[src/rtl/pll_seq_pkg.sv]
// ---------------------------------------------------------------------------
// pll_seq_pkg : state encoding and saturating-increment helper for the
//               PLL reset sequencer.
// Rev 1.0
// ---------------------------------------------------------------------------
`default_nettype none

package pll_seq_pkg;

  typedef enum logic [1:0] {
    HOLD      = 2'd0,
    WAIT_LOCK = 2'd1,
    STABLE    = 2'd2,
    RUN       = 2'd3
  } pll_seq_state_t;

  // Increment a counter of 'width' bits, sticking at all-ones.
  function automatic logic [31:0] sat_inc(input logic [31:0] val, input int unsigned width);
    logic [31:0] max_v;
    max_v = (width >= 32) ? 32'hFFFF_FFFF : ((32'd1 << width) - 32'd1);
    return (val == max_v) ? val : val + 32'd1;
  endfunction

endpackage

`default_nettype wire

[src/rtl/sync_2ff.sv]
// ---------------------------------------------------------------------------
// sync_2ff : generic single-bit two-flop synchroniser, clears to 0.
// Rev 1.0
// ---------------------------------------------------------------------------
`default_nettype none

module sync_2ff (
  input  logic clk,
  input  logic rst,
  input  logic i_d,
  output logic o_q
);

  logic r_meta;
  logic r_sync;

  always_ff @(posedge clk) begin
    if (rst) begin
      r_meta <= 1'b0;
      r_sync <= 1'b0;
    end else begin
      r_meta <= i_d;
      r_sync <= r_meta;
    end
  end

  assign o_q = r_sync;

endmodule

`default_nettype wire

[src/rtl/pll_reset_sequencer.sv]
// ---------------------------------------------------------------------------
// pll_reset_sequencer : holds the PLL in reset, waits for a stable LOCK and
//                       releases downstream domains; re-sequences on lock loss.
// Rev 1.0
// ---------------------------------------------------------------------------
`default_nettype none

module pll_reset_sequencer
  import pll_seq_pkg::*;
#(
  parameter int RST_CYCLES    = 16,
  parameter int LOCK_TIMEOUT  = 1000,
  parameter int STABLE_CYCLES = 64,
  parameter int CNT_W         = 16,
  parameter int STAT_W        = 8
) (
  input  logic              clk25,
  input  logic              rst,
  input  logic              i_pll_lock,
  input  logic              i_relock_req,
  output logic              o_pll_rst,
  output logic              o_ready,
  output logic [STAT_W-1:0] o_relock_count,
  output logic [STAT_W-1:0] o_timeout_count,
  output logic [1:0]        o_state
);

  localparam logic [CNT_W-1:0] c_RST_LAST    = CNT_W'(RST_CYCLES - 1);
  localparam logic [CNT_W-1:0] c_TO_LAST     = CNT_W'(LOCK_TIMEOUT - 1);
  localparam logic [CNT_W-1:0] c_STABLE_LAST = CNT_W'(STABLE_CYCLES - 1);

  pll_seq_state_t    r_state;
  pll_seq_state_t    w_next_state;
  logic [CNT_W-1:0]  r_cnt;
  logic [CNT_W-1:0]  w_next_cnt;
  logic              w_lock_s;
  logic              w_relock_inc;
  logic              w_timeout_inc;
  logic              r_pll_rst;
  logic              r_ready;
  logic [STAT_W-1:0] r_relock_count;
  logic [STAT_W-1:0] r_timeout_count;

  sync_2ff u_lock_sync (
    .clk (clk25),
    .rst (rst),
    .i_d (i_pll_lock),
    .o_q (w_lock_s)
  );

  always_comb begin
    w_next_state  = r_state;
    w_next_cnt    = r_cnt;
    w_relock_inc  = 1'b0;
    w_timeout_inc = 1'b0;
    if (i_relock_req) begin
      w_next_state = HOLD;
      w_next_cnt   = '0;
    end else begin
      case (r_state)
        HOLD: begin
          if (r_cnt == c_RST_LAST) begin
            w_next_state = WAIT_LOCK;
            w_next_cnt   = '0;
          end else begin
            w_next_state = HOLD;
            w_next_cnt   = r_cnt + CNT_W'(1);
          end
        end
        WAIT_LOCK: begin
          if (w_lock_s) begin
            w_next_state = STABLE;
            w_next_cnt   = '0;
          end else if (r_cnt == c_TO_LAST) begin
            w_next_state  = HOLD;
            w_next_cnt    = '0;
            w_timeout_inc = 1'b1;
          end else begin
            w_next_state = WAIT_LOCK;
            w_next_cnt   = r_cnt + CNT_W'(1);
          end
        end
        STABLE: begin
          // A lock glitch while settling is not counted as a lock loss.
          if (!w_lock_s) begin
            w_next_state = HOLD;
            w_next_cnt   = '0;
          end else if (r_cnt == c_STABLE_LAST) begin
            w_next_state = RUN;
            w_next_cnt   = '0;
          end else begin
            w_next_state = STABLE;
            w_next_cnt   = r_cnt + CNT_W'(1);
          end
        end
        RUN: begin
          w_next_cnt = '0;
          if (!w_lock_s) begin
            w_next_state = HOLD;
            w_relock_inc = 1'b1;
          end else begin
            w_next_state = RUN;
          end
        end
        default: begin
          w_next_state = HOLD;
          w_next_cnt   = '0;
        end
      endcase
    end
  end

  // Outputs are registered from the next state so they line up with r_state.
  always_ff @(posedge clk25) begin
    if (rst) begin
      r_state         <= HOLD;
      r_cnt           <= '0;
      r_pll_rst       <= 1'b1;
      r_ready         <= 1'b0;
      r_relock_count  <= '0;
      r_timeout_count <= '0;
    end else begin
      r_state   <= w_next_state;
      r_cnt     <= w_next_cnt;
      r_pll_rst <= (w_next_state == HOLD);
      r_ready   <= (w_next_state == RUN);
      if (w_relock_inc)
        r_relock_count <= STAT_W'(sat_inc(32'(r_relock_count), STAT_W));
      if (w_timeout_inc)
        r_timeout_count <= STAT_W'(sat_inc(32'(r_timeout_count), STAT_W));
    end
  end

  assign o_pll_rst       = r_pll_rst;
  assign o_ready         = r_ready;
  assign o_relock_count  = r_relock_count;
  assign o_timeout_count = r_timeout_count;
  assign o_state         = r_state;

endmodule

`default_nettype wire

[config.mk]
export PLATFORM = asap7
export DESIGN_NAME = pll_reset_sequencer
export DESIGN_NICKNAME = d
export VERILOG_FILES = /design/src/rtl/pll_seq_pkg.sv /design/src/rtl/sync_2ff.sv /design/src/rtl/pll_reset_sequencer.sv
export SDC_FILE = /design/constraint.sdc
export NUM_CORES = 1
export LEC_CHECK = 0
export ABC_AREA = 1
export BUFFER_PORTS_ARGS = -buffer_cell BUFx2_ASAP7_75t_R
export CAP_MARGIN = 20
export CORE_MARGIN = 1
export CORE_UTILIZATION = 50
export CORNER = WC
export CTS_CLUSTER_DIAMETER = 30
export DETAILED_ROUTE_END_ITERATION = 10
export GPL_TIMING_DRIVEN = 0
export HOLD_SLACK_MARGIN = 15.0
export PLACE_DENSITY = 0.72
export SYNTH_ARGS = -nofsm -noshare
export SYNTH_HDL_FRONTEND = slang
export SYNTH_SLANG_ARGS = --single-unit
[constraint.sdc]
# times in ps, capacitances in fF
create_clock -name clk25 -period 420 [get_ports clk25]
set_clock_uncertainty 5 [all_clocks]
set_input_delay 63 -clock clk25 [delete_from_list [all_inputs] [get_ports clk25]]
set_output_delay 63 -clock clk25 [all_outputs]
set_load 5 [all_outputs]
# Word level (Yosys, flattened, before mapping)
# Index checks and enable logic that the tools add are counted.
dict set report word_totals {
  regBits 38
  latch_bits 0
  mem_bits_rw 0
  romBits 0
  inputBits 4
  output_inout_bits 20
  wordCells 48
  memories 0
}
dict set report op_classes {
  add_sub_neg 3
  mul 0
  div_mod_pow 0
  n_lt_le_gt_ge 0
  n_eq_ne 9
  n_shift 0
  mux 21
  bitwise 2
  reduce_logical 5
}
# op count
set op_table {}
lappend op_table {{16-bit two-way mux} 5}
lappend op_table {{16-bit one-hot mux with 4 select lines} 1}
lappend op_table {{16-bit by 1-bit adder with 16-bit output, second input constant} 1}
lappend op_table {{8-bit by 1-bit adder with 8-bit output, second input constant} 2}
lappend op_table {{16-bit by 10-bit == test with 1-bit output, second input constant} 1}
lappend op_table {{16-bit by 4-bit == test with 1-bit output, second input constant} 1}
lappend op_table {{16-bit by 6-bit == test with 1-bit output, second input constant} 1}
lappend op_table {{8-bit == test, second input constant} 2}
lappend op_table {{1-bit two-way mux} 10}
lappend op_table {{2-bit two-way mux} 4}
lappend op_table {{2-bit one-hot mux with 4 select lines} 1}
lappend op_table {{2-bit == test, second input constant} 3}
lappend op_table {{2-bit logical NOT} 2}
lappend op_table {{2-bit AND reduction} 2}
lappend op_table {{2-bit by 1-bit == test with 1-bit output, second input constant} 1}
lappend op_table {{1-bit NOT} 2}
lappend op_table {{2-bit OR reduction} 1}

# Longest topological paths before layout
dict set report logic_depth {
  ltp_word 6
  ltp_mapped 10
  depth_no_buf 10
}

# Hierarchy
# A second synthesis with hierarchy kept.
dict set report unflattened {
  hier_cells 239
  area_unflattened_um2 32.091
}
# module instances cells_per_inst area_per_inst_um2 seq_area_each_um2
set by_module_without_submodules {}
lappend by_module_without_submodules {pll_reset_sequencer 1 233 31.114 10.498}
lappend by_module_without_submodules {sync_2ff 1 6 0.977 0.583}

# Least setup slack after synthesis
# No wires, ideal clock.
dict set report synth_path {
  kind {register to register}
  from {register r_cnt[5]}
  to {register r_timeout_count[5] (netlist: o_timeout_count[5])}
  setup_ps 27.5
  t_arrival_ps 378.8
  required_ps 387.5
  slack_ps 8.7
  stages_incl_launch_ff 10
  n_path_buf 0
  synth_period_minus_slack_ps 411.3
  cell_sequence {DFFHQNx1 -> INVx2 -> NAND3x1 -> NOR2x2 -> NAND3x2 -> NOR2x2 -> NAND2x2 -> INVx5 -> AOI21x1 -> AND2x4}
}
dict set report synth_via {
  elab_chain_len 6
}
# element line
set synth_rtl {}
lappend synth_rtl {{start, declared} pll_reset_sequencer.sv:34} ;# logic [CNT_W-1:0] r_cnt;
lappend synth_rtl {{start signal, assigned} pll_reset_sequencer.sv:124} ;# r_cnt <= w_next_cnt;
lappend synth_rtl {{16-bit by 10-bit == test with 1-bit output} pll_reset_sequencer.sv:74} ;# end else if (r_cnt == c_TO_LAST) begin
lappend synth_rtl {{1-bit two-way mux} pll_reset_sequencer.sv:74}
lappend synth_rtl {{1-bit two-way mux} pll_reset_sequencer.sv:71} ;# if (w_lock_s) begin
lappend synth_rtl {{1-bit two-way mux} pll_reset_sequencer.sv:60} ;# case (r_state)
lappend synth_rtl {{1-bit two-way mux} pll_reset_sequencer.sv:56} ;# if (i_relock_req) begin
lappend synth_rtl {{2-bit AND reduction (no line)} -}
lappend synth_rtl {{end signal, assigned} pll_reset_sequencer.sv:130} ;# r_timeout_count <= STAT_W'(sat_inc(32'(r_timeout_count), STAT_W));
lappend synth_rtl {{end, declared} pll_reset_sequencer.sv:42} ;# logic [STAT_W-1:0] r_timeout_count;
# No other way between the ends.
# A chain may end at the register's enable or synchronous reset.

# Worst setup path in the final report
dict set report layout_path {
  from {register r_cnt[6]}
  to {register r_timeout_count[5] (netlist: o_timeout_count[5])}
}
# The elaborated chain is that of the path after synthesis.

==> results.toml <==
[grt]
grtUsageTotal_pct = 5.864
total_gr_overflow = 0
vias_in_the_first_global_route = 1896
grt_pass1_wl_um = 748
grt_max_degree = 12

[critical_path]
cp_slowest_stage_delay_ps = 113
worst_r2r_path_depth = 8
critPathKind = "reg2reg"
path_delay_family = "simple AND/OR/NAND/NOR gates"
regToRegEndpoint = "o_timeout_count[5]"
worstSetupStartpointType = "register"
cp.buffers_inverters = 1
worst-endpoint-required_ps = 476
crit_path_cell_trace = "NOR2x1 > AND3x2 > NAND3x2 > NOR2x2 > NAND2x2 > INVx5 > AOI21x1 > AND2x4"
cp_max_fo = 6
slowest_stage = "DFFHQNx1"
reg2reg_slack_ps = 10
worst_ep_arrival_time_ps = 466
worst_setup_path_end_kind = "register"
regToRegStartpoint = "r_cnt[6]"

[sta]
final_period_util_pct = 97.70
final.setup.worst_slack_ps = 9.676
setup-violations-final = 0
unrepaired_setup_endpoints_after_global_routing = "true"
final.min_clock_period_ps = 410.3
report.final.slew_viol_count = 0
max_slew.worst_pin.slew_ps = 124.7
fmax_mhz = 2437
final-hold-violation-count = 0
headroom_to_the_max_slew_limit_pct = 61.02

[detailed_routing]
wl_per_cell_um = 1.262
drt-total-wl_um = 433
post_drt_via_cell_ratio = 5.478
vias = 1879
detail_route.iter0.violations = 17
drc_errors = 0
drt_pre_antenna_iters = 2
drtAntennaViolNets = 0

[clock_tree]
cts_tree = "built"
clk_root_buffer_cell = "BUFx2"
number_of_clock_buffers_inserted_by_tritoncts = 5
cts.sinks = 38
worstSkewPairLatency_ps = 79
cts.path.max_buffers = 2
h-tree-depth = 2
clkSlewWorstSetupHoldPaths_ps = 54

[synth]
synthesis.yosys.warnings = 1
synth_fp_nets = 237
syn_area_per_cell_um2 = 0.1350
post-synth-top-area-fraction_pct = 35.22
synth_most_common_cell = "DFFHQNx1"
synth-compound-area-share_pct = 12.88
synth.distinct_cells = 31
synth-adder-area-share_pct = 0
synth.top_cells.by_area = "DFFHQNx1, NOR2x2, NOR2x1"
yosys_register_bits = 38
synth_top_cells_by_count = "DFFHQNx1, INVx1, NOR2x1"
yosys.area_share.simple_pct = 36.65
postSynth.asyncResetShare_pct = 0
synth_area_um2 = 31.46
xor_xnor_share_of_the_synthesized_area_pct = 8.202
combinational_family_with_the_most_area_after_synthesis = "simple AND/OR/NAND/NOR gates"
sequential_fraction_of_the_synthesis_area_pct = 35.22
post-synth-top-area-cell = "DFFHQNx1"
ys.flop_type = "DFFHQNx1"
synth_cells = 233

[die]
height_of_the_die_um = 9.932
core_region_area_um2 = 61.73
initial_utilization_pct = 50.97
chipWidth_um = 9.932
num_io_pins = 24
fp-row-count = 29
fp.dieArea_um2 = 98.64

[job]
max-cap-violations = 0

[run_status]
status = "complete, no violations"

[min_path]
holdPathStages = 3
hold_path_class = "in2reg"
hold_path_end = "u_lock_sync.r_meta"
min_from = "i_pll_lock"

[power]
peakVddDrop_uv = 1119
cell_internal_pwr_uw = 100.5
share_clk_of_total_power_pct = 30.6
final_power_uw = 132.1
power_switching_share_pct = 23.55
power-per-cell-area_mw_per_mm2 = 3555
static-leakage-power_nw = 492.8
combinationalPowerShare_pct = 5.5
seq_power_share_pct = 63.9
switching_power_uw = 31.11

[layout]
finalNetCount = 289
diodes_inserted = 0
sequential_cell_area_um2 = 11.08
area_growth_syn_to_layout_pct = 18.12
fin_area_um2 = 37.16
layout.filler_cells = 326
drive_above_1_share_pct = 43.51
multi_input_comb_area_um2 = 18.17

[placed_design]
finalWeightedCongestion = 0.5249
detailed_place.area_um2 = 34.83
port_buffers = 23
hpwlAfterDp_um = 327.6
pre_cts_ws_ps = -15.44
-- state kept, by name (all words and copies together), names as in the netlist --
signal,cells
o_ready,1
u_lock_sync.o_q,1
o_pll_rst,1
o_relock_count,8
r_cnt,16
u_lock_sync.r_meta,1
o_state,2
o_timeout_count,8
-- layout by cell type, fill, tap and decap left out --
| cell type | n |
|---|---|
| AND4x2 | 1 |
| XOR2x1 | 1 |
| BUFx6f | 2 |
| AND2x4 | 1 |
| OA21x2 | 4 |
| BUFx4f | 2 |
| NAND3x2 | 2 |
| BUFx3 | 2 |
| OA211x2 | 1 |
| INVx2 | 7 |
| XOR2x2 | 10 |
| NOR3x1 | 5 |
| OAI21x1 | 7 |
| NOR2x2 | 19 |
| BUFx2 | 48 |
| NAND3x1 | 3 |
| NOR2x1 | 26 |
| AND3x2 | 1 |
| AO21x1 | 7 |
| NAND2x1 | 20 |
| OR4x1 | 1 |
| AOI21x1 | 18 |
| AND2x2 | 10 |
| INVx1 | 27 |
| NAND2x2 | 5 |
| BUFx12f | 1 |
| INVx5 | 1 |
| AND4x1 | 1 |
| INVx3 | 1 |
| AND3x1 | 4 |
| OR3x1 | 3 |
| DFFHQNx1 | 38 |
| OR2x2 | 1 |
| XNOR2x2 | 5 |
-- worst max-delay path by stage --
stage              from                  to  slack, ps  cells past startpoint
2_1_floorplan  r_cnt[5]  o_timeout_count[5]          9                      9
3_3_place_gp   r_cnt[0]  o_timeout_count[5]        -16                      9
3_5_place_dp   r_cnt[0]  o_timeout_count[5]        -15                      9
4_1_cts        r_cnt[2]           r_cnt[10]       -0.6                      9
5_1_grt        r_cnt[3]  o_timeout_count[5]         -3                      9
6_report       r_cnt[6]  o_timeout_count[5]         10                      8
-- power by group through the flow --
stage          clock, mW  sequential (mW)  combinational [mW]
2_1_floorplan          0           0.0882             0.00529
3_3_place_gp           0           0.0882             0.00642
3_5_place_dp           0           0.0882             0.00644
4_1_cts           0.0417           0.0844             0.00699
5_1_grt           0.0437           0.0845             0.00756
6_report          0.0405           0.0844             0.00722
-- kinds of logic (layout without fill, tap and decap cells) --
group,Yosys count,count (layout)
buffers and inverters,39,91
xor gates and xnor gates,16,16
AOI/OAI and AO/OA,37,37
DFF,38,38
and+or+nand+nor,103,103
-- per-stage QoR --
stage               cells  hold slack (ps)  utilization, %  TNS (ps)
floorplan             233            61.73               -         0
global placement      314            62.40           56.42    -78.17
detailed placement    314            62.37           56.42    -82.97
CTS                   335            26.14           59.23    -1.115
global route          343            22.00           60.20    -4.743
finish                343            28.77           60.20         0
-- cell type report --
cell class | instances | area share (%)
tap | 58 | 4.551
multi-input combinational | 156 | 48.88
clock buffer | 6 | 1.295
inverter | 35 | 4.551
sequential | 38 | 29.82
timing repair buffer | 45 | 9.298
buffer | 4 | 1.412
clock inverter | 1 | 0.1962
-- routing by layer --
metal	vias to the layer above	routed length [µm]	GRT usage, %
M7	-	0	0
M6	0	0	0
M5	0	16	2.632
M4	22	26	2.440
M3	57	209	11.11
M2	979	180	12.59
M1	821	-	-
-- timing repair --
action                     in CTS  in global routing
gates resized for setup         0                  1
setup endpoints to repair      14                 16
pin swaps                       2                  9
hold endpoints to repair        3                  0
hold buffers                    2                  0
setup buffers                  12                  8
-- worst min-delay path, delay by kind of cell --
family                 cells  cell delay [ps]
buffers and inverters      2               49
and+or+nand+nor            1               29
Power figures use the tool's default switching activity.
